## src/rtl/ex_stage_pkg.sv

```systemverilog
// Shared encodings for the execute stage.
// Control field values as they arrive from decode.
package ex_stage_pkg;

  localparam int KILL_DEPTH_DEF = 2;
  localparam int XLEN_DEF = 32;

  typedef enum logic [1:0] {
    ALU_ADD = 2'b00,
    ALU_BRC = 2'b01,
    ALU_R   = 2'b10,
    ALU_I   = 2'b11
  } alu_op_e;

  typedef enum logic [1:0] {
    BR_NONE = 2'b00,
    BR_COND = 2'b01,
    BR_JAL  = 2'b10,
    BR_JALR = 2'b11
  } br_flag_e;

  typedef enum logic [1:0] {
    MTR_ALU = 2'b00,
    MTR_MEM = 2'b01,
    MTR_PC4 = 2'b10
  } memtoreg_e;

  localparam logic [2:0] F3_BEQ  = 3'b000;
  localparam logic [2:0] F3_BNE  = 3'b001;
  localparam logic [2:0] F3_BLT  = 3'b100;
  localparam logic [2:0] F3_BGE  = 3'b101;
  localparam logic [2:0] F3_BLTU = 3'b110;
  localparam logic [2:0] F3_BGEU = 3'b111;

  localparam logic [2:0] F3_ADD  = 3'b000;
  localparam logic [2:0] F3_SLL  = 3'b001;
  localparam logic [2:0] F3_SLT  = 3'b010;
  localparam logic [2:0] F3_SLTU = 3'b011;
  localparam logic [2:0] F3_XOR  = 3'b100;
  localparam logic [2:0] F3_SR   = 3'b101;
  localparam logic [2:0] F3_OR   = 3'b110;
  localparam logic [2:0] F3_AND  = 3'b111;

endpackage

```

## src/rtl/ex_alu.sv

```systemverilog
// Combinational integer ALU for the execute stage.
// funct7[5] picks SUB/SRA; I-type honours it only on shifts.
module ex_alu
  import ex_stage_pkg::*;
#(
  parameter int XLEN = XLEN_DEF
) (
  input  logic [XLEN-1:0] a,
  input  logic [XLEN-1:0] b,
  input  alu_op_e         alu_op,
  input  logic [2:0]      funct3,
  input  logic [6:0]      funct7,
  output logic [XLEN-1:0] result
);

  logic            alt;
  logic [4:0]      shamt;
  logic            lt_s;
  logic            lt_u;
  logic [XLEN-1:0] dec;
  logic            unused_f7;

  assign unused_f7 = ^{funct7[6], funct7[4:0]};
  assign shamt = b[4:0];
  assign lt_s = $signed(a) < $signed(b);
  assign lt_u = a < b;
  assign alt = funct7[5]
             & ((alu_op == ALU_R) | (funct3 == F3_SR));

  always_comb begin
    dec = '0;
    unique case (funct3)
      F3_ADD:  dec = alt ? a - b : a + b;
      F3_SLL:  dec = a << shamt;
      F3_SLT:  dec = {{(XLEN-1){1'b0}}, lt_s};
      F3_SLTU: dec = {{(XLEN-1){1'b0}}, lt_u};
      F3_XOR:  dec = a ^ b;
      F3_SR: begin
        if (alt)
          dec = $unsigned($signed(a) >>> shamt);
        else
          dec = a >> shamt;
      end
      F3_OR:   dec = a | b;
      F3_AND:  dec = a & b;
      default: dec = '0;
    endcase
  end

  always_comb begin
    result = '0;
    unique case (alu_op)
      ALU_ADD: result = a + b;
      ALU_BRC: result = a - b;
      ALU_R:   result = dec;
      ALU_I:   result = dec;
      default: result = '0;
    endcase
  end

endmodule

```

## src/rtl/ex_stage.sv

```systemverilog
// Execute stage: forwarding, ALU, branch resolve, redirect and EX/MEM register.
// Wrong-path slots behind a redirect are squashed here by a kill counter.
module ex_stage
  import ex_stage_pkg::*;
#(
  parameter int KILL_DEPTH = KILL_DEPTH_DEF,
  parameter int XLEN       = XLEN_DEF
) (
  input  logic            clk,
  input  logic            rst_n,
  input  logic            stall,
  input  logic            ex_valid,
  input  logic [XLEN-1:0] ex_rdata1,
  input  logic [XLEN-1:0] ex_rdata2,
  input  logic [4:0]      ex_rs1,
  input  logic [4:0]      ex_rs2,
  input  logic [4:0]      ex_rd,
  input  logic [XLEN-1:0] ex_imm,
  input  logic            ex_a_sel,
  input  logic            ex_b_sel,
  input  logic [1:0]      ex_alu_op,
  input  logic [1:0]      ex_branch_flag,
  input  logic            ex_regwrite,
  input  logic            ex_memwrite,
  input  logic [1:0]      ex_memtoreg,
  input  logic [XLEN-1:0] ex_pc,
  input  logic [XLEN-1:0] ex_pc_plus_4,
  input  logic [2:0]      ex_funct3,
  input  logic [6:0]      ex_funct7,
  input  logic            fw_mem_regwrite,
  input  logic [4:0]      fw_mem_rd,
  input  logic [XLEN-1:0] fw_mem_data,
  input  logic            fw_wb_regwrite,
  input  logic [4:0]      fw_wb_rd,
  input  logic [XLEN-1:0] fw_wb_data,
  output logic            redirect_valid,
  output logic [XLEN-1:0] redirect_pc,
  output logic            mem_valid,
  output logic [XLEN-1:0] mem_alu_result,
  output logic [XLEN-1:0] mem_wdata,
  output logic [4:0]      mem_rd,
  output logic            mem_regwrite,
  output logic            mem_memwrite,
  output logic [1:0]      mem_memtoreg,
  output logic [XLEN-1:0] mem_pc_plus_4,
  output logic [2:0]      mem_funct3
);

  localparam int KW =
    (KILL_DEPTH < 1) ? 1 : $clog2(KILL_DEPTH + 1);

  logic [KW-1:0]   kill_cnt;
  logic            kill_zero;
  logic            live;
  logic            slot_ok;
  alu_op_e         op;
  br_flag_e        br;
  logic            mem_hit1, wb_hit1;
  logic            mem_hit2, wb_hit2;
  logic [XLEN-1:0] fwd1, fwd2;
  logic [XLEN-1:0] op_a, op_b;
  logic [XLEN-1:0] alu_y;
  logic            eq, lt_s, lt_u;
  logic            cond;
  logic            taken;

  assign op = alu_op_e'(ex_alu_op);
  assign br = br_flag_e'(ex_branch_flag);

  assign kill_zero = (kill_cnt == '0);
  assign slot_ok = ex_valid & kill_zero;
  // rst_n gates live so no redirect escapes while held in reset
  assign live = slot_ok & ~stall & rst_n;

  assign mem_hit1 = fw_mem_regwrite
                  & (fw_mem_rd == ex_rs1)
                  & (ex_rs1 != 5'd0);
  assign wb_hit1 = fw_wb_regwrite
                 & (fw_wb_rd == ex_rs1)
                 & (ex_rs1 != 5'd0);
  assign mem_hit2 = fw_mem_regwrite
                  & (fw_mem_rd == ex_rs2)
                  & (ex_rs2 != 5'd0);
  assign wb_hit2 = fw_wb_regwrite
                 & (fw_wb_rd == ex_rs2)
                 & (ex_rs2 != 5'd0);

  always_comb begin
    fwd1 = ex_rdata1;
    priority case (1'b1)
      mem_hit1: fwd1 = fw_mem_data;
      wb_hit1:  fwd1 = fw_wb_data;
      default:  fwd1 = ex_rdata1;
    endcase
  end

  always_comb begin
    fwd2 = ex_rdata2;
    priority case (1'b1)
      mem_hit2: fwd2 = fw_mem_data;
      wb_hit2:  fwd2 = fw_wb_data;
      default:  fwd2 = ex_rdata2;
    endcase
  end

  assign op_a = ex_a_sel ? ex_pc : fwd1;
  assign op_b = ex_b_sel ? ex_imm : fwd2;

  ex_alu #(
    .XLEN (XLEN)
  ) u_alu (
    .a      (op_a),
    .b      (op_b),
    .alu_op (op),
    .funct3 (ex_funct3),
    .funct7 (ex_funct7),
    .result (alu_y)
  );

  assign eq = (fwd1 == fwd2);
  assign lt_s = $signed(fwd1) < $signed(fwd2);
  assign lt_u = fwd1 < fwd2;

  always_comb begin
    cond = 1'b0;
    unique case (ex_funct3)
      F3_BEQ:  cond = eq;
      F3_BNE:  cond = ~eq;
      F3_BLT:  cond = lt_s;
      F3_BGE:  cond = ~lt_s;
      F3_BLTU: cond = lt_u;
      F3_BGEU: cond = ~lt_u;
      default: cond = 1'b0;
    endcase
  end

  always_comb begin
    taken = 1'b0;
    unique case (br)
      BR_NONE: taken = 1'b0;
      BR_COND: taken = cond;
      BR_JAL:  taken = 1'b1;
      BR_JALR: taken = 1'b1;
      default: taken = 1'b0;
    endcase
  end

  assign redirect_valid = live & taken;
  assign redirect_pc = (br == BR_JALR)
                     ? ((fwd1 + ex_imm) & ~{{(XLEN-1){1'b0}}, 1'b1})
                     : (ex_pc + ex_imm);

  // bubbles do not consume kill slots
  always_ff @(posedge clk or negedge rst_n) begin
    if (!rst_n) begin
      kill_cnt <= '0;
    end else if (redirect_valid) begin
      kill_cnt <= KW'(KILL_DEPTH);
    end else if (!stall && !kill_zero && ex_valid) begin
      kill_cnt <= kill_cnt - KW'(1);
    end
  end

  always_ff @(posedge clk or negedge rst_n) begin
    if (!rst_n) begin
      mem_valid      <= 1'b0;
      mem_alu_result <= '0;
      mem_wdata      <= '0;
      mem_rd         <= '0;
      mem_regwrite   <= 1'b0;
      mem_memwrite   <= 1'b0;
      mem_memtoreg   <= '0;
      mem_pc_plus_4  <= '0;
      mem_funct3     <= '0;
    end else if (!stall) begin
      mem_valid      <= slot_ok;
      mem_alu_result <= alu_y;
      mem_wdata      <= fwd2;
      mem_rd         <= ex_rd;
      mem_regwrite   <= ex_regwrite & slot_ok;
      mem_memwrite   <= ex_memwrite & slot_ok;
      mem_memtoreg   <= ex_memtoreg;
      mem_pc_plus_4  <= ex_pc_plus_4;
      mem_funct3     <= ex_funct3;
    end
  end

endmodule

```

## config.mk

```make
export PLATFORM = asap7
export DESIGN_NAME = ex_stage
export DESIGN_NICKNAME = d
export VERILOG_FILES = /design/src/rtl/ex_stage_pkg.sv /design/src/rtl/ex_alu.sv /design/src/rtl/ex_stage.sv
export SDC_FILE = /design/constraint.sdc
export NUM_CORES = 1
export LEC_CHECK = 0
export BUFFER_PORTS_ARGS = -buffer_cell BUFx2_ASAP7_75t_R
export CAP_MARGIN = 30
export CELL_PAD_IN_SITES_DETAIL_PLACEMENT = 1
export CELL_PAD_IN_SITES_GLOBAL_PLACEMENT = 1
export CORE_MARGIN = 1
export CORE_UTILIZATION = 40
export CORNER = WC
export DETAILED_ROUTE_END_ITERATION = 12
export GPL_TIMING_DRIVEN = 0
export HOLD_SLACK_MARGIN = 3.0
export MAX_ROUTING_LAYER = M5
export PLACE_DENSITY_LB_ADDON = 0.1
export REMOVE_ABC_BUFFERS = 1
export SYNTH_ARGS = -nofsm -noshare
export SYNTH_HDL_FRONTEND = slang
export SYNTH_HIERARCHICAL = 1
export SYNTH_MINIMUM_KEEP_SIZE = 0
export SYNTH_SLANG_ARGS = --single-unit
export TNS_END_PERCENT = 10
```

## constraint.sdc

```tcl
# times in ps, capacitances in fF
create_clock -name clk -period 3310 [get_ports clk]
set_input_delay 993 -clock clk [delete_from_list [all_inputs] [get_ports clk]]
set_output_delay 993 -clock clk [all_outputs]
set_load 1 [all_outputs]
```

## asap7_excerpts/config.mk

```make
# Excerpt of asap7/config.mk
# A value set with ?= is a default, which the design's own settings replace.
export DONT_USE_CELLS          = *x1p*_ASAP7* *xp*_ASAP7*
export DONT_USE_CELLS          += SDF* ICG*
export IO_PLACER_H             ?= M4
export IO_PLACER_V             ?= M5
export PLACE_DENSITY ?= 0.60
export MIN_ROUTING_LAYER       ?= M2
export MIN_CLK_ROUTING_LAYER   ?= M4
export MAX_ROUTING_LAYER       ?= M7
```

## asap7_excerpts/tech.lef

```lef
# Excerpt of asap7/lef/asap7_tech_1x_201209.lef
LAYER M2
  TYPE ROUTING ;
  DIRECTION HORIZONTAL ;
  WIDTH 0.018 ;
  PITCH 0.045 0.036 ;
END M2
LAYER M3
  TYPE ROUTING ;
  DIRECTION VERTICAL ;
  PITCH 0.036 ;
  WIDTH 0.018 ;
END M3
LAYER M4
  TYPE ROUTING ;
  DIRECTION HORIZONTAL ;
  PITCH 0.048 ;
  WIDTH 0.024 ;
END M4
LAYER M5
  TYPE ROUTING ;
  DIRECTION VERTICAL ;
  PITCH 0.048 ;
  WIDTH 0.024 ;
END M5
LAYER M6
  TYPE ROUTING ;
  DIRECTION HORIZONTAL ;
  PITCH 0.064 ;
  WIDTH 0.032 ;
END M6
LAYER M7
  TYPE ROUTING ;
  DIRECTION VERTICAL ;
  PITCH 0.064 ;
  WIDTH 0.032 ;
  TYPE ROUTING ;
  DIRECTION VERTICAL ;
END M7
# Excerpt of asap7/lef/asap7sc7p5t_28_R_1x_220121a.lef
SITE asap7sc7p5t
  CLASS CORE ;
  SIZE 0.054 BY 0.270 ;
END asap7sc7p5t
```

## asap7_excerpts/setRC.tcl

```tcl
# Excerpt of asap7/setRC.tcl
# Resistance in kohm and capacitance in fF, per um of wire. Final timing uses extracted values instead.
set_layer_rc -layer M2 -resistance 4.62311E-02 -capacitance 1.84542E-01
set_layer_rc -layer M3 -resistance 3.63251E-02 -capacitance 1.53955E-01
set_layer_rc -layer M4 -resistance 2.03083E-02 -capacitance 1.89434E-01
set_layer_rc -layer M5 -resistance 1.93005E-02 -capacitance 1.71593E-01
set_layer_rc -layer M6 -resistance 1.18619E-02 -capacitance 1.76146E-01
set_layer_rc -layer M7 -resistance 1.25311E-02 -capacitance 1.47030E-01
set_wire_rc -signal -resistance 3.23151E-02 -capacitance 1.73323E-01
set_wire_rc -clock -resistance 5.13971E-02 -capacitance 1.44549E-01
```

## asap7_excerpts/cells.lib

```liberty
/* Excerpt of the cell library that the flow read, with its values unchanged. It holds, for a
   selection of cell families, the type with the most instances after synthesis of run 1. It also
   covers part of the worst setup path after layout of run 1. Some of that path's arcs have their
   delay table, with only the index points near the path's slews and loads. Of an arc's conditions,
   only those that set its delay on the path are kept. All files have the units and conditions of
   the first. Other cells, attributes and tables are omitted. */
/* asap7/lib/NLDM/asap7sc7p5t_AO_RVT_SS_nldm_211120.lib.gz */
library (asap7sc7p5t_AO_RVT_SS_nldm_211120) {
  delay_model : table_lookup;
  capacitive_load_unit (1,ff);
  leakage_power_unit : "1pW";
  time_unit : "1ps";
  voltage_unit : "1V";
  nom_temperature : 100;
  nom_voltage : 0.63;
  operating_conditions (PVT_0P63V_100C) {
    process : 1;
    temperature : 100;
    voltage : 0.63;
  }
  lu_table_template (delay_template_7x7_x1) {
    variable_1 : input_net_transition;
    variable_2 : total_output_net_capacitance;
  }
  cell (AO21x1_ASAP7_75t_R) {
    area : 0.08748;
    leakage_power () {
      value : 1595.57;
    }
    pin (Y) {
      direction : output;
      function : "(A1 * A2) + (B)";
      timing () {
        related_pin : "A2";
        timing_sense : positive_unate;
        timing_type : combinational;
        cell_rise (delay_template_7x7_x1) {
          index_1 ("5, 10, 20, 40");
          index_2 ("5.76, 11.52");
          values ( \
            "57.8986, 94.7772", \
            "59.387, 96.265", \
            "62.605, 99.4946", \
            "68.3356, 105.252" \
          );
        }
      }
    }
    pin (A1) {
      direction : input;
      capacitance : 0.514506;
      rise_capacitance : 0.514506;
      fall_capacitance : 0.50706;
    }
    pin (A2) {
      direction : input;
      capacitance : 0.528252;
      rise_capacitance : 0.528014;
      fall_capacitance : 0.528252;
    }
    pin (B) {
      direction : input;
      capacitance : 0.529141;
      rise_capacitance : 0.525341;
      fall_capacitance : 0.529141;
    }
  }
}
/* asap7/lib/NLDM/asap7sc7p5t_INVBUF_RVT_SS_nldm_220122.lib.gz */
library (asap7sc7p5t_INVBUF_RVT_SS_nldm_211120) {
  lu_table_template (delay_template_7x7_x1) {
    variable_1 : input_net_transition;
    variable_2 : total_output_net_capacitance;
  }
  cell (BUFx2_ASAP7_75t_R) {
    area : 0.0729;
    leakage_power () {
      value : 1885.9;
    }
    pin (Y) {
      direction : output;
      function : "A";
    }
    pin (A) {
      direction : input;
      capacitance : 0.5065;
      rise_capacitance : 0.5065;
      fall_capacitance : 0.506375;
    }
  }
  cell (BUFx3_ASAP7_75t_R) {
    area : 0.08748;
    pin (Y) {
      direction : output;
      function : "A";
      timing () {
        related_pin : "A";
        timing_sense : positive_unate;
        timing_type : combinational;
        cell_rise (delay_template_7x7_x1) {
          index_1 ("20, 40");
          index_2 ("1.44, 2.88, 5.76, 11.52");
          values ( \
            "27.1431, 30.8771, 37.5719, 50.2205", \
            "33.8486, 37.6256, 44.2903, 56.9299" \
          );
        }
      }
    }
    pin (A) {
      direction : input;
      capacitance : 0.587707;
      rise_capacitance : 0.587656;
      fall_capacitance : 0.587707;
    }
  }
  cell (INVx1_ASAP7_75t_R) {
    area : 0.04374;
    leakage_power () {
      value : 707.158;
    }
    pin (Y) {
      direction : output;
      function : "!A";
    }
    pin (A) {
      direction : input;
      capacitance : 0.578766;
      rise_capacitance : 0.578766;
      fall_capacitance : 0.578112;
    }
  }
}
/* asap7/lib/NLDM/asap7sc7p5t_OA_RVT_SS_nldm_211120.lib.gz */
library (asap7sc7p5t_OA_RVT_SS_nldm_211120) {
  lu_table_template (delay_template_7x7_x1) {
    variable_1 : input_net_transition;
    variable_2 : total_output_net_capacitance;
  }
  cell (OA211x2_ASAP7_75t_R) {
    area : 0.11664;
    pin (Y) {
      direction : output;
      function : "(A1 * B * C) + (A2 * B * C)";
      timing () {
        related_pin : "A1";
        timing_sense : positive_unate;
        timing_type : combinational;
        cell_fall (delay_template_7x7_x1) {
          index_1 ("10, 20, 40");
          index_2 ("1.44, 2.88");
          values ( \
            "49.9649, 56.0692", \
            "52.2261, 58.3237", \
            "56.8861, 62.9885" \
          );
        }
      }
    }
    pin (A1) {
      direction : input;
      capacitance : 0.452518;
      rise_capacitance : 0.450054;
      fall_capacitance : 0.452518;
    }
    pin (A2) {
      direction : input;
      capacitance : 0.481403;
      rise_capacitance : 0.481403;
      fall_capacitance : 0.480953;
    }
    pin (B) {
      direction : input;
      capacitance : 0.364942;
      rise_capacitance : 0.364942;
      fall_capacitance : 0.359935;
    }
    pin (C) {
      direction : input;
      capacitance : 0.375156;
      rise_capacitance : 0.375156;
      fall_capacitance : 0.368269;
    }
  }
}
/* asap7/lib/NLDM/asap7sc7p5t_SIMPLE_RVT_SS_nldm_211120.lib.gz */
library (asap7sc7p5t_SIMPLE_RVT_SS_nldm_211120) {
  lu_table_template (delay_template_7x7_x1) {
    variable_1 : input_net_transition;
    variable_2 : total_output_net_capacitance;
  }
  cell (AND2x2_ASAP7_75t_R) {
    area : 0.08748;
    leakage_power () {
      value : 2258.46;
    }
    pin (Y) {
      direction : output;
      function : "(A * B)";
    }
    pin (A) {
      direction : input;
      capacitance : 0.447496;
      rise_capacitance : 0.447496;
      fall_capacitance : 0.437154;
    }
    pin (B) {
      direction : input;
      capacitance : 0.490388;
      rise_capacitance : 0.489888;
      fall_capacitance : 0.490388;
    }
  }
  cell (AND4x1_ASAP7_75t_R) {
    area : 0.10206;
    pin (Y) {
      direction : output;
      function : "(A * B * C * D)";
      timing () {
        related_pin : "D";
        timing_sense : positive_unate;
        timing_type : combinational;
        cell_rise (delay_template_7x7_x1) {
          index_1 ("20, 40, 80");
          index_2 ("0.72, 1.44, 2.88");
          values ( \
            "46.4281, 52.9465, 63.9305", \
            "49.7909, 56.275, 67.2258", \
            "55.1889, 61.8948, 73.0476" \
          );
        }
      }
    }
    pin (A) {
      direction : input;
      capacitance : 0.553061;
      rise_capacitance : 0.552403;
      fall_capacitance : 0.553061;
    }
    pin (B) {
      direction : input;
      capacitance : 0.510941;
      rise_capacitance : 0.510941;
      fall_capacitance : 0.502132;
    }
    pin (C) {
      direction : input;
      capacitance : 0.507309;
      rise_capacitance : 0.507309;
      fall_capacitance : 0.496968;
    }
    pin (D) {
      direction : input;
      capacitance : 0.526481;
      rise_capacitance : 0.526481;
      fall_capacitance : 0.514802;
    }
  }
  cell (NAND2x1_ASAP7_75t_R) {
    area : 0.08748;
    leakage_power () {
      value : 1019.9;
    }
    pin (Y) {
      direction : output;
      function : "(!A) + (!B)";
    }
    pin (A) {
      direction : input;
      capacitance : 0.924899;
      rise_capacitance : 0.924899;
      fall_capacitance : 0.89242;
    }
    pin (B) {
      direction : input;
      capacitance : 0.924444;
      rise_capacitance : 0.924352;
      fall_capacitance : 0.924444;
    }
  }
  cell (NOR2x1_ASAP7_75t_R) {
    area : 0.08748;
    pin (Y) {
      direction : output;
      function : "(!A * !B)";
      timing () {
        related_pin : "B";
        timing_sense : negative_unate;
        timing_type : combinational;
        cell_fall (delay_template_7x7_x1) {
          index_1 ("40, 80, 160, 320");
          index_2 ("0.72, 1.44, 2.88, 5.76");
          values ( \
            "20.5977, 25.8017, 33.9297, 48.0459", \
            "27.8939, 35.2207, 46.3748, 63.4005", \
            "38.4387, 48.4326, 64.1508, 87.6635", \
            "53.7454, 67.3051, 89.0294, 120.683" \
          );
        }
      }
    }
    pin (A) {
      direction : input;
      capacitance : 0.940205;
      rise_capacitance : 0.913092;
      fall_capacitance : 0.940205;
    }
    pin (B) {
      direction : input;
      capacitance : 0.955654;
      rise_capacitance : 0.955654;
      fall_capacitance : 0.953931;
    }
  }
  cell (OR3x1_ASAP7_75t_R) {
    area : 0.08748;
    pin (Y) {
      direction : output;
      function : "(A) + (B) + (C)";
      timing () {
        related_pin : "B";
        timing_sense : positive_unate;
        timing_type : combinational;
        cell_fall (delay_template_7x7_x1) {
          index_1 ("20, 40");
          index_2 ("0.72, 1.44, 2.88");
          values ( \
            "45.6194, 51.1394, 60.1678", \
            "49.9718, 55.5064, 64.4964" \
          );
        }
      }
    }
    pin (A) {
      direction : input;
      capacitance : 0.549179;
      rise_capacitance : 0.549179;
      fall_capacitance : 0.548439;
    }
    pin (B) {
      direction : input;
      capacitance : 0.510903;
      rise_capacitance : 0.504309;
      fall_capacitance : 0.510903;
    }
    pin (C) {
      direction : input;
      capacitance : 0.511424;
      rise_capacitance : 0.50249;
      fall_capacitance : 0.511424;
    }
  }
  cell (XNOR2x1_ASAP7_75t_R) {
    area : 0.17496;
    pin (Y) {
      direction : output;
      function : "(A * B) + (!A * !B)";
      timing () {
        related_pin : "B";
        timing_sense : positive_unate;
        timing_type : combinational;
        when : "A";
        cell_fall (delay_template_7x7_x1) {
          index_1 ("20, 40");
          index_2 ("0.72, 1.44");
          values ( \
            "31.0089, 34.7693", \
            "37.6758, 41.4012" \
          );
        }
      }
    }
    pin (A) {
      direction : input;
      capacitance : 1.3931;
      rise_capacitance : 1.38115;
      fall_capacitance : 1.3931;
    }
    pin (B) {
      direction : input;
      capacitance : 1.40192;
      rise_capacitance : 1.39616;
      fall_capacitance : 1.40192;
    }
  }
}
```

Word-level counts from Yosys, hierarchy flattened

Cells that the tools add are included.

Register bits: 111
Bits in latches: 0
Bits in writable memories: 0
Memory bits (read-only): 0
Input bits: 275
Word-level logic and storage cells: 91
Memories kept: 0

Add/subtract/negate cells: 5
Multipliers: 0
Divide/modulo/power cells: 0
Order comparisons: 4
Equal/unequal tests: 18
Shifts and indexed selects: 3
Mux-type cells: 15
Bitwise logic cells: 23
Reductions and logical operators: 13

Operators by type and width:

| operator           | count |
|---|---|
| $mux 32            | 9 |
| $pmux 32 s8        | 1 |
| $lt 32x32->1       | 4 |
| $add 32x32->32     | 3 |
| $pmux 32 s3        | 1 |
| $and 32x32->32     | 1 |
| $eq 32x32->1       | 1 |
| $or 32x32->32      | 1 |
| $shl 32x5->32      | 1 |
| $shr 32x5->32      | 1 |
| $sshr 32x5->32     | 1 |
| $sub 32x32->32     | 1 |
| $xor 32x32->32     | 1 |
| $eq 5x5->1         | 4 |
| $and 1x1->1        | 15 |
| $eq 3x3->1 const B | 4 |
| $reduce_bool 5->1  | 2 |
| $eq 2x2->1 const B | 4 |
| $eq 3x2->1 const B | 2 |
| $logic_not 2->1    | 3 |
| $pmux 1 s6         | 1 |
| $eq 2x1->1 const B | 2 |
| $mux 2             | 2 |
| $not 1->1          | 4 |
| 9 further kinds    | 12 |

Depth between registers and ports, before layout

Gate-level depths: netlist of run 1.

Word-level depth: 11
Depth in mapped cells: 28
Depth with buffers taken out: 24

Hierarchy

The synthesis of run 1 kept the hierarchy.

By module, submodules not included:

| module   | times used | cells each | area each (um^2) | seq. area each (um^2) |
|---|---|---|---|---|
| ex_stage | 1          | 1729       | 206.424          | 42.078 |
| ex_alu   | 1          | 1501       | 155.379          | 0.000 |

Worst setup path before layout of run 1

OpenSTA, ideal clock, no wires.

Path kind: input-to-output
From: input ex_rs1[4]
To: output redirect_pc[30]
Arrival: 1818.6 ps
Required time: 2317.0 ps
Slack: 498.4 ps
Stages: 18
Path through: OR5x1 -> AND3x1 -> AND2x4 -> BUFx6f -> BUFx6f -> OA31x2 -> AND2x2 -> FAx1 -> AOI221x1 -> OR3x1 -> AND4x1 -> OA211x2 -> OA21x2 -> OR4x1 -> AO221x1 -> AND3x1 -> OA31x2 -> XOR2x2

Longest elaborated chain between the ends: 7

RTL lines:

| element            | RTL line        | source |
|---|---|---|
| start: declaration | ex_stage.sv:15  | `input logic [4:0] ex_rs1,` |
| $eq 5x5->1         | ex_stage.sv:79  | `& (fw_wb_rd == ex_rs1)` |
| $and 1x1->1        | ex_stage.sv:79  |  |
| $and 1x1->1        | ex_stage.sv:80  | `& (ex_rs1 != 5'd0);` |
| $mux 32            | ex_stage.sv:90  | `priority case (1'b1)` |
| $mux 32 *          | ex_stage.sv:90  |  |
| $add 32x32->32 *   | ex_stage.sv:150 | `? ((fwd1 + ex_imm) & ~{{(XLEN-1){1'b0}}, 1'b1})` |
| $mux 32 *          | ex_stage.sv:150 |  |
| end: declaration   | ex_stage.sv:37  | `output logic [XLEN-1:0] redirect_pc,` |

Mark *: on every way between the ends. The rest lies on a longest branch, timed or not.

Worst setup path in the final report of run 1

From: input ex_rs2[1]
To: output redirect_valid

Longest elaborated chain between the ends: 10

RTL lines:

| element                                    | RTL line                                          | source |
|---|---|---|
| start: declaration                         | ex_stage.sv:16                                    | `input logic [4:0] ex_rs2,` |
| $eq 5x5->1                                 | ex_stage.sv:85                                    | `& (fw_wb_rd == ex_rs2)` |
| $and 1x1->1                                | ex_stage.sv:85                                    |  |
| $and 1x1->1                                | ex_stage.sv:86                                    | `& (ex_rs2 != 5'd0);` |
| $mux 32                                    | ex_stage.sv:99                                    | `priority case (1'b1)` |
| $mux 32 *                                  | ex_stage.sv:99                                    |  |
| $lt 32x32->1, or another cell as far along | ex_stage.sv:122                                   | `assign lt_u = fwd1 < fwd2;` |
| $not 1->1 (on tied branches)               | ex_stage.sv:132, ex_stage.sv:128, ex_stage.sv:130 |  |
| $pmux 1 s6 *                               | ex_stage.sv:126                                   | `unique case (ex_funct3)` |
| $pmux 1 s3 *                               | ex_stage.sv:139                                   | `unique case (br)` |
| $and 1x1->1 *                              | ex_stage.sv:148                                   | `assign redirect_valid = live & taken;` |
| end: declaration                           | ex_stage.sv:36                                    | `output logic redirect_valid,` |

Marks and branches as above.

The excerpt's cells in the synthesized netlist of run 1

Cells by type:

| cell             | count | total area (um^2) |
|---|---|---|
| AO21x1           | 448   | 39.191 |
| AND2x2           | 374   | 32.718 |
| INVx1            | 256   | 11.197 |
| BUFx2            | 223   | 16.257 |
| NAND2x1          | 161   | 14.084 |
| OA211x2          | 153   | 17.846 |
| NOR2x1           | 128   | 11.197 |
| OR3x1            | 77    | 6.736 |
| AND4x1           | 61    | 6.226 |
| BUFx3            | 28    | 2.449 |
| XNOR2x1          | 5     | 0.875 |
| other types (40) | 1316  | 203.026 |
| total            | 3230  | 361.803 |

Worst setup path after layout of run 1, arc by arc

With extracted wires. A load is pins plus wire; the timer also models wire resistance, so a delay can differ from the table's value at that load.

Path kind: input-to-output
Arrival at the input port: 993.0 ps

Arcs:

| cell     | timing arc | edges      | input wire delay (ps) | slew at the input (ps) | output load (fF) | arc delay (ps) | output arrival (ps) |
|---|---|---|---|---|---|---|---|
| BUFx2    | A->Y       | fall->fall | 0.0                   | 0.1                    | 3.66             | 32.6           | 1025.7 |
| XOR2x2   | A->Y       | fall->fall | 0.6                   | 26.4                   | 1.90             | 47.7           | 1074.0 |
| AOI211x1 | C->Y       | fall->rise | 0.1                   | 21.2                   | 5.80             | 70.8           | 1144.9 |
| BUFx6f   | A->Y       | rise->rise | 0.3                   | 138.8                  | 5.88             | 55.6           | 1200.8 |
| BUFx3    | A->Y       | rise->rise | 1.1                   | 24.8                   | 6.56             | 40.1           | 1242.1 |
| BUFx3    | A->Y       | rise->rise | 2.2                   | 39.5                   | 6.44             | 44.8           | 1289.1 |
| BUFx3    | A->Y       | rise->rise | 1.2                   | 38.7                   | 4.71             | 41.0           | 1331.4 |
| AND4x1   | D->Y       | rise->rise | 0.1                   | 30.0                   | 0.85             | 49.3           | 1380.8 |
| AO21x1   | B->Y       | rise->rise | 0.1                   | 28.7                   | 0.68             | 27.2           | 1408.1 |
| AO21x1   | A2->Y      | rise->rise | 0.1                   | 16.9                   | 6.95             | 67.9           | 1476.1 |
| NOR2x1   | B->Y       | rise->fall | 2.0                   | 110.8                  | 1.60             | 41.7           | 1519.7 |
| OR5x1    | C->Y       | fall->fall | 0.1                   | 42.4                   | 2.25             | 87.1           | 1606.9 |
| OR3x1    | A->Y       | fall->fall | 0.3                   | 43.4                   | 2.96             | 64.4           | 1671.6 |
| OR3x1    | A->Y       | fall->fall | 0.5                   | 42.0                   | 1.23             | 53.1           | 1725.2 |
| OR3x1    | B->Y       | fall->fall | 0.1                   | 24.6                   | 1.45             | 52.2           | 1777.4 |
| XNOR2x1  | B->Y       | fall->fall | 0.1                   | 26.3                   | 0.72             | 33.1           | 1810.6 |
| AO222x2  | B2->Y      | fall->fall | 0.1                   | 17.9                   | 0.66             | 63.6           | 1874.3 |
| OA211x2  | A1->Y      | fall->fall | 0.1                   | 20.9                   | 1.18             | 51.3           | 1925.7 |
| AO21x1   | B->Y       | fall->fall | 0.1                   | 22.6                   | 0.72             | 35.5           | 1961.3 |
| BUFx2    | A->Y       | fall->fall | 0.1                   | 15.3                   | 1.91             | 32.6           | 1994.0 |

Arrival: 1994.3 ps
Required time: 2317.0 ps
Slack: 322.7 ps

==> impl_metrics.yaml, run 1 <==
clock_network:
  cts-resized-gates: 0
  cts_setup_buffers: 0
  clockRootBuffer: "BUFx8"
  cts_buffers: 9
  insertion_delay_ps: 94
  htreeDepth: 3
  cts_sinks: 111
  clk_pin_slew_worst_paths_ps: 42
  ctsHoldBuffers: 0
  cts_max_path_buffers: 2
  cts_tree: "done"
place:
  io_buffer_count: 410
  gp_congestion: 0.7421
  dp_hpwl_mm: 10.53
critical_path:
  path_class: "primary input to output pin"
  endpoint_kind: "output pin"
  crit_fanout: 8
  crit_path_start_kind: "primary input"
  required_ps: 2317
  arrival_ps: 1994
sta:
  rsz0062_at_grt: "false"
  period_minus_slack_ps: 2987
  worstMarginPinSlew_ps: 290.6
  maxClockFrequency_mhz: 334.8
  setup_viol: 0
  holdWs_ps: 87.41
  slew_viol_final: 0
  hold_viol_final: 0
  finalCritPeriodShare_pct: 90.25
  finalClockSkew_ps: 7.107
  relSlewSlack_pct: 9.201
power:
  power_leakage_uw: 4.269
  p_sw_share_pct: 44.43
  p_seq_share_pct: 14.2
  power_density_mw_per_mm2: 559.4
  p_sw_uw: 99.75
  internal_power_uw: 120.5
  clkPwrFrac_pct: 11.4
  ir_worst_vdd_uv: 260.5
  power_frac_comb_pct: 74.4
route:
  wl_per_cell_um: 3.348
  wl_m4_mm: 1.142
  drc: 0
  first_pass_iters: 4
  routed_wl_mm: 12.87
  postRouteAntennaNets: 0
  wirelength_m2_mm: 4.913
  wl_m3_mm: 6.320
  vias: 33470
  viasPerCell: 8.708
  first_iter_violations: 842
grt:
  overflow: 0
  grt_max_degree: 53
  grt_pass1_vias: 31070
  grt_pass1_wl_mm: 18.62
  gr-usage-all-layers_pct: 18.85
synth:
  synth_ff_type: "DFFASRHQNx1"
  synth-simple-area-share_pct: 26.66
  syn_inst: 3230
  synth_fa_ha_area_share_pct: 5.344
  synth_area_um2: 361.8
  synth_seq_cells: 111
  synth-seq-area-share_pct: 11.63
  synth_compound_gate_area_share_pct: 37.49
  synth_xor_area_share_pct: 10.04
  synth_warnings: 33
  ys_async_sr_fraction_pct: 100.0
  synth_cell_types: 51
  avgSynthCellArea_um2: 0.1120
  synth_comb_area_leader: "compound AO/OA/AOI/OAI gates"
run_status:
  status: "finished clean"
floorplanning:
  die_y_um: 32.08
  start_util_pct: 40.21
  core_um2: 899.8
  die_x_um: 32.08
  rows: 111
  ioPinCount: 417
  fp.dieArea_mm2: 0.001029
hold_path:
  hold_path.class: "flop to flop"
final_layout:
  diodes: 0
  fin_util_pct: 44.60
  area_growth_syn_to_layout_pct: 10.92
  fillers: 6292
  fin_nets: 3842
  layout-drive-gt1-share_pct: 48.77
run:
  cap_violations: 0
==> state kept, by name, summed over array words and instances (netlist names) <==
| signal | cells |
|---|---|
| mem_memtoreg | 2 |
| mem_wdata | 32 |
| mem_alu_result | 32 |
| mem_pc_plus_4 | 32 |
| mem_valid | 1 |
| mem_rd | 5 |
| mem_regwrite | 1 |
| mem_funct3 | 3 |
| kill_cnt | 2 |
| mem_memwrite | 1 |
==> critical path: stages <==
cell      delay (ps)
BUFx2             33
XOR2x2            48
AOI211x1          71
BUFx6f            56
BUFx3             40
BUFx3             45
BUFx3             41
AND4x1            49
AO21x1            27
AO21x1            68
NOR2x1            42
OR5x1             87
OR3x1             64
OR3x1             53
OR3x1             52
XNOR2x1           33
AO222x2           64
OA211x2           51
AO21x1            36
BUFx2             33
==> layout make-up <==
cell class	count	area, um2	area share, %
sequential	111	42.08	10.48
multi-input combinational	2593	287.9	71.72
clock inverter	7	1.925	0.4795
clock buffer	9	1.575	0.3924
inverter	261	11.65	2.903
tie	111	4.855	1.210
timing repair buffer	474	43.29	10.79
tap	278	8.106	2.020
==> synth_stat cells, drive strengths merged (22+ instances only) <==
cell / instances / share of area (%)
DFFASRHQN: 111 / 12
OA211: 153 / 4.9
AO21: 449 / 11
OA21: 140 / 3.9
AOI211: 37 / 1.8
XOR2: 109 / 4.8
AND3: 111 / 2.7
AND4: 61 / 1.7
AO31: 32 / 2.1
OR3: 77 / 1.9
AO221: 46 / 1.9
AND2: 378 / 9.2
AOI21: 52 / 1.7
BUF: 264 / 5.6
NOR2: 128 / 3.1
INV: 261 / 3.2
OR2: 79 / 1.9
AO22: 23 / 0.84
OR4: 22 / 0.62
XNOR2: 117 / 5.2
OA31: 29 / 1.8
NAND2: 163 / 4.0
AO32: 51 / 1.6
OAI21: 64 / 2.1
MAJ: 138 / 5.0
==> cells by family (layout without fill, tap and decap cells) <==
logic type / after synthesis / in the layout
simple gates: 1059 / 1059
buf+inv: 525 / 751
compound gates: 1164 / 1164
other cells: 1 / 111
xor+xnor: 226 / 226
fa+ha+maj: 144 / 144
flops: 111 / 111
==> stage by stage <==
stage,area [um2],setup WS (ps),setup TNS [ps],instances,power [uW]
after detailed placement,397.5,326.0,0,3826,198.2
after CTS,401.0,326.0,0,3842,223.9
after global routing,401.3,296.2,0,3844,232.2
after floorplan,346.2,442.5,0,3076,158.3
final,401.3,322.7,0,3844,224.5
after global placement,384.2,-107.2,-107.2,3764,195.5
==> power groups by stage <==
stage               clock network (uW)  logic, uW  registers (uW)
global route                      26.9        173            32.2
floorplan                            0        126            32.5
global placement                     0        163            32.8
detailed placement                   0        166            32.7
finish                            25.5        167            31.9
CTS                               25.9        166            32.0
==> cell usage in the layout, fill, tap and decap left out, drive strengths merged, types with 117 or more instances in the layout <==
| cell | synthesis | layout |
|---|---|---|
| BUF | 264 | 483 |
| AO21 | 449 | 449 |
| AND2 | 378 | 378 |
| INV | 261 | 264 |
| NAND2 | 163 | 163 |
| OA211 | 153 | 153 |
| OA21 | 140 | 140 |
| MAJ | 138 | 138 |
| NOR2 | 128 | 128 |
| XNOR2 | 117 | 117 |
==> routing by layer <==
metal / GRT usage (%) / vias up / part of all wire (%)
M7: - / - / 0
M6: - / 0 / 0
M5: 3.648 / 0 / 3.8
M4: 3.709 / 362 / 8.9
M3: 30.40 / 2173 / 49
M2: 32.42 / 18900 / 38
M1: - / 12040 / -
==> path summary, 6_finish.rpt <==
check,cells after the start,start,endpoint,slack [ps]
max in group asynchronous,2,rst_n,mem_wdata[8],2258
min in group asynchronous,1,rst_n,mem_pc_plus_4[20],904
worst max register to register,4,kill_cnt[1],kill_cnt[1],2991
worst min-delay path,1,kill_cnt[1],kill_cnt[0],87
worst max-delay path,20,ex_rs2[1],redirect_valid,323
worst min register to register,1,kill_cnt[1],kill_cnt[0],87
Power figures use the tool's default switching activity.
==> inputs of run 2 (changes only) <==
clock period = 2520 ps   (was 3310 ps; I/O delays follow)
==> run 2 against run 1 <==
Compared with the run above:
- clock skew down 0.57 ps
- die area unchanged
- sequential power up 31%
- final cell count about the same
- setup slack worse by 300 ps
- critical path type unchanged
- power up 31%
- critical endpoint unchanged
- clock-buffer cell count unchanged
==> impl_metrics.yaml, run 2 (synthesis gave the netlist of run 1 again) <==
final_layout:
  mostFrequentLayoutCells: "442 x AO21x1, 408 x BUFx2, 374 x AND2x2, 250 x INVx1, 161 x NAND2x1"
  final_cell_area_um2: 401.4
  diodes: 0
  fin_cells: 3845
  layout-drive-gt1-share_pct: 48.81
  mostFrequentLayoutCell: "AO21x1"
  fin_nets: 3843
  reg_top3: "mem_alu_result: 32 flops, mem_pc_plus_4: 32 flops, mem_wdata: 32 flops"
  area_growth_syn_to_layout_pct: 10.95
route:
  first_pass_iters: 4
  wl_per_cell_um: 3.345
  vias: 33530
  drc: 0
  viasPerCell: 8.719
  first_iter_violations: 753
  postRouteAntennaNets: 0
  routed_wl_mm: 12.86
clock_network:
  cts_buffers: 9
  clockRootBuffer: "BUFx8"
  htreeDepth: 3
  insertion_delay_ps: 93
  cts_sinks: 111
  clk_pin_slew_worst_paths_ps: 41
  cts_tree: "done"
  cts_max_path_buffers: 2
place:
  dp_hpwl_mm: 10.53
  placed_area_um2: 397.5
  placed_cells: 3826
  io_buffer_count: 410
  pre_cts_ws_ps: 10.01
  gp_congestion: 0.7421
sta:
  worstMarginPinSlew_ps: 290.1
  hold_viol_final: 0
  rsz0062_at_grt: "false"
  setup_ws_ps: 24.61
  setup_viol: 0
  maxClockFrequency_mhz: 400.7
  period_minus_slack_ps: 2495
  relSlewSlack_pct: 9.330
  finalCritPeriodShare_pct: 99.02
  slew_viol_final: 0
  holdWs_ps: 87.00
  finalClockSkew_ps: 6.542
grt:
  overflow: 0
  grt_pass1_vias: 31070
  grt_max_degree: 53
  gr-usage-all-layers_pct: 18.85
  grt_pass1_wl_mm: 18.62
floorplanning:
  core_um2: 899.8
  fp.dieArea_mm2: 0.001029
  die_x_um: 32.08
  start_util_pct: 40.21
  die_y_um: 32.08
  ioPinCount: 417
  rows: 111
run_status:
  status: "finished clean"
power:
  power_leakage_uw: 4.271
  ir_worst_vdd_uv: 342.9
  power_density_mw_per_mm2: 731.6
critical_path:
  crit_fanout: 10
  required_ps: 1764
  endpoint_kind: "output pin"
  path_class: "primary input to output pin"
  arrival_ps: 1739
  crit_path_start_kind: "primary input"
hold_path:
  hold_path.class: "flop to flop"
run:
  cap_violations: 0
[run 2: critical path: stages]
cell     delay (ps)
BUFx2            33
XOR2x2           47
AO211x2          39
OR4x1            98
BUFx6f           53
BUFx6f           38
BUFx6f           37
AO21x1           34
AO21x1           61
AO22x2           56
OR5x1            85
OR3x1            65
OR3x1            54
OR3x1            52
XNOR2x1          33
AO222x2          64
OA211x2          51
AO21x1           36
BUFx2            33
[run 2: per-layer routing]
layer  track usage [%]  wire [um]
M6                   -          0
M2               32.42       4899
M7                   -          0
M4               3.709       1159
M3               30.40       6308
M5               3.648        494
[run 2: path summary, 6_finish.rpt]
| check | slack [ps] | from | endpoint | cells after the start |
|---|---|---|---|---|
| worst max-delay path | 25 | ex_rs2[1] | redirect_valid | 19 |
| worst min-delay path | 87 | kill_cnt[1] | kill_cnt[0] | 1 |
| worst max register to register | 2202 | kill_cnt[1] | kill_cnt[1] | 4 |
| worst min register to register | 87 | kill_cnt[1] | kill_cnt[0] | 1 |
| max in group asynchronous | 1706 | rst_n | mem_wdata[10] | 2 |
| min in group asynchronous | 668 | rst_n | mem_pc_plus_4[20] | 1 |
[run 2: power breakdown]
part,internal [uW],leakage (uW),total [uW],switching (uW)
combinational,106,3.96,218,108
sequential,39.9,0.258,41.9,1.76
clock,12.2,0.0524,33.5,21.2
[run 2: cell type report]
cell class | count | area, um2
Timing Repair Buffer | 475 | 43.36
Sequential cell | 111 | 42.08
Clock buffer | 9 | 1.575
Tap cell | 278 | 8.106
Inverter | 261 | 11.65
Multi-Input combinational cell | 2593 | 287.9
Clock inverter | 7 | 1.925
Tie cell | 111 | 4.855
Fill cell | 6290 | 498.4
[run 2: timing repair]
| item | 4_1_cts | 5_1_grt |
|---|---|---|
| hold buffers | 0 | 0 |
| endpoints found under the setup margin | 0 | 1 |
| gates resized for setup | 0 | 1 |
| setup buffers | 0 | 1 |
[run 2: per-stage QoR]
step                      TNS [ps]  total power, uW  utilization, %
after floorplan                  0            206.8               -
after global placement      -11690            255.6           42.70
after detailed placement         0            259.1           44.18
after CTS                        0            292.8           44.57
after global routing             0            303.7           44.61
final                            0            293.7           44.61
==> inputs of run 3 (changes only) <==
PLACE_DENSITY = 0.75   (was not set)
PLACE_DENSITY_LB_ADDON = not set   (was 0.1)
clock period = 3100 ps   (was 2520 ps; I/O delays follow)
==> run 3 against run 2 <==
Compared with the run above:
- die area did not move
- sequential cell count unchanged
- final area is essentially flat
- clock skew rose by 1.1 ps
- via count is 0.58% lower
- core utilization hardly changed
- global-route usage decreased by 0.31 points
- sequential share of layout area barely moved
- worst hold slack improved by 0.21 ps
- clock-buffer cell count is the same
- clock power shrank 24%
- first-iteration DRC count down 1.1%
- critical path type unchanged
- largest power group unchanged
==> impl_metrics.yaml, run 3 (synthesis gave the netlist of run 1 again) <==
critical_path:
  crit_path_start_kind: "primary input"
  cp_slowest_cell: "NAND2x1"
  required_ps: 2170
  cpLargestDelayFamily: "simple AND/OR/NAND/NOR gates"
  arrival_ps: 1957
  cp_cell_sequence: "BUFx2 -> OR5x1 -> AND5x2 -> NAND2x1 -> AOI21x1 -> AO22x1 -> OR3x1 -> OR3x1 -> OR3x1 -> OR3x1 -> XNOR2x1 -> AO222x2 -> OA211x2 -> AO21x1 -> BUFx2"
  path_class: "primary input to output pin"
  crit_top_cell: "OR3x1"
  cp_num_buf_inv: 2
  r2r_slack_ps: 2768
  slowest_delay_ps: 159
  crit_fanout: 20
  endpoint_kind: "output pin"
route:
  viasPerCell: 8.671
  postRouteAntennaNets: 0
  wl_per_cell_um: 3.317
  first_pass_iters: 4
  drc: 0
  routed_wl_mm: 12.75
  vias: 33330
  first_iter_violations: 745
sta:
  period_minus_slack_ps: 2887
  setup_ws_ps: 212.9
  setup_viol: 0
  finalCritPeriodShare_pct: 93.13
  hold_viol_final: 0
  relSlewSlack_pct: 7.190
  worstMarginPinSlew_ps: 297.0
  rsz0062_at_grt: "false"
  maxClockFrequency_mhz: 346.4
  slew_viol_final: 0
  finalClockSkew_ps: 7.691
  holdWs_ps: 87.21
clock_network:
  cts_sinks: 111
  cts-resized-gates: 0
  cts_max_path_buffers: 2
  clk_pin_slew_worst_paths_ps: 45
  cts_tree: "done"
  cts_buffers: 9
  insertion_delay_ps: 94
  htreeDepth: 3
  ctsHoldBuffers: 0
  clockRootBuffer: "BUFx8"
  cts_setup_buffers: 0
run:
  cap_violations: 0
floorplanning:
  core_um2: 899.8
  fp.dieArea_mm2: 0.001029
  die_y_um: 32.08
  start_util_pct: 40.21
  die_x_um: 32.08
  ioPinCount: 417
  rows: 111
final_layout:
  fin_cells: 3844
  fin_util_pct: 44.60
  mostFrequentLayoutCells: "443 x AO21x1, 407 x BUFx2, 374 x AND2x2, 251 x INVx1, 161 x NAND2x1"
  layout-drive-gt1-share_pct: 48.74
  area_growth_syn_to_layout_pct: 10.93
  fin_nets: 3842
  reg_top3: "mem_alu_result: 32 flops, mem_pc_plus_4: 32 flops, mem_wdata: 32 flops"
  mostFrequentLayoutCell: "AO21x1"
  diodes: 0
grt:
  grt_pass1_vias: 29910
  grt_use_m3_pct: 28.79
  m2_usage_pct: 32.47
  overflow: 0
  busiest_layer: "M2"
  m4_usage_pct: 5.070
  grt_pass1_wl_mm: 18.20
  gr-usage-all-layers_pct: 18.54
  grt_max_degree: 53
place:
  placed_cells: 3824
  gp_congestion: 0.7554
  io_buffer_count: 410
  pre_cts_ws_ps: 216.7
  dp_hpwl_mm: 10.30
power:
  power_uw: 237.8
  power_leakage_uw: 4.274
  power_density_mw_per_mm2: 592.5
  ir_worst_vdd_uv: 287.1
hold_path:
  hold_path.class: "flop to flop"
run_status:
  status: "finished clean"
==> run 3: cell types whose count changed in the layout (fill, tap and decap cells not counted), sizes merged <==
cell and delta:
BUF -1
==> run 3: final timing paths <==
path	start	endpoint	cells past startpoint
max	ex_rs2[1]	redirect_valid	15
min	kill_cnt[1]	kill_cnt[0]	1
max reg2reg	kill_cnt[0]	kill_cnt[1]	4
min reg2reg	kill_cnt[1]	kill_cnt[0]	1
max in group asynchronous	rst_n	mem_wdata[28]	3
min in group asynchronous	rst_n	mem_wdata[6]	1
==> run 3: routing by layer <==
layer	routed length [um]	part of all wire [%]
M5	405	3.2
M2	4777	37
M6	0	0
M3	6053	47
M4	1514	12
M7	0	0
==> run 3: area by class of cell <==
type,instances,area [um2]
well taps,278,8.106
tie cells,111,4.855
flip-flops and latches,111,42.08
fillers,6307,498.5
multi-input cells,2593,287.9
inverters,261,11.63
clock buffers,9,1.575
repair buffers,474,43.43
clock inverters,7,1.808
==> run 3: stage by stage <==
step	TNS (ps)	cell area [um2]
6_report	0	401.3
5_1_grt	0	401.3
4_1_cts	0	400.6
3_5_place_dp	0	397.2
3_3_place_gp	-478.3	384.2
2_1_floorplan	0	346.2
==> run 3: report_power, final <==
group	switching (uW)	total (uW)	internal [uW]	leakage, uW
combinational	87.9	178	86.3	3.97
sequential	1.40	34.1	32.4	0.258
clock	15.7	25.6	9.76	0.0501
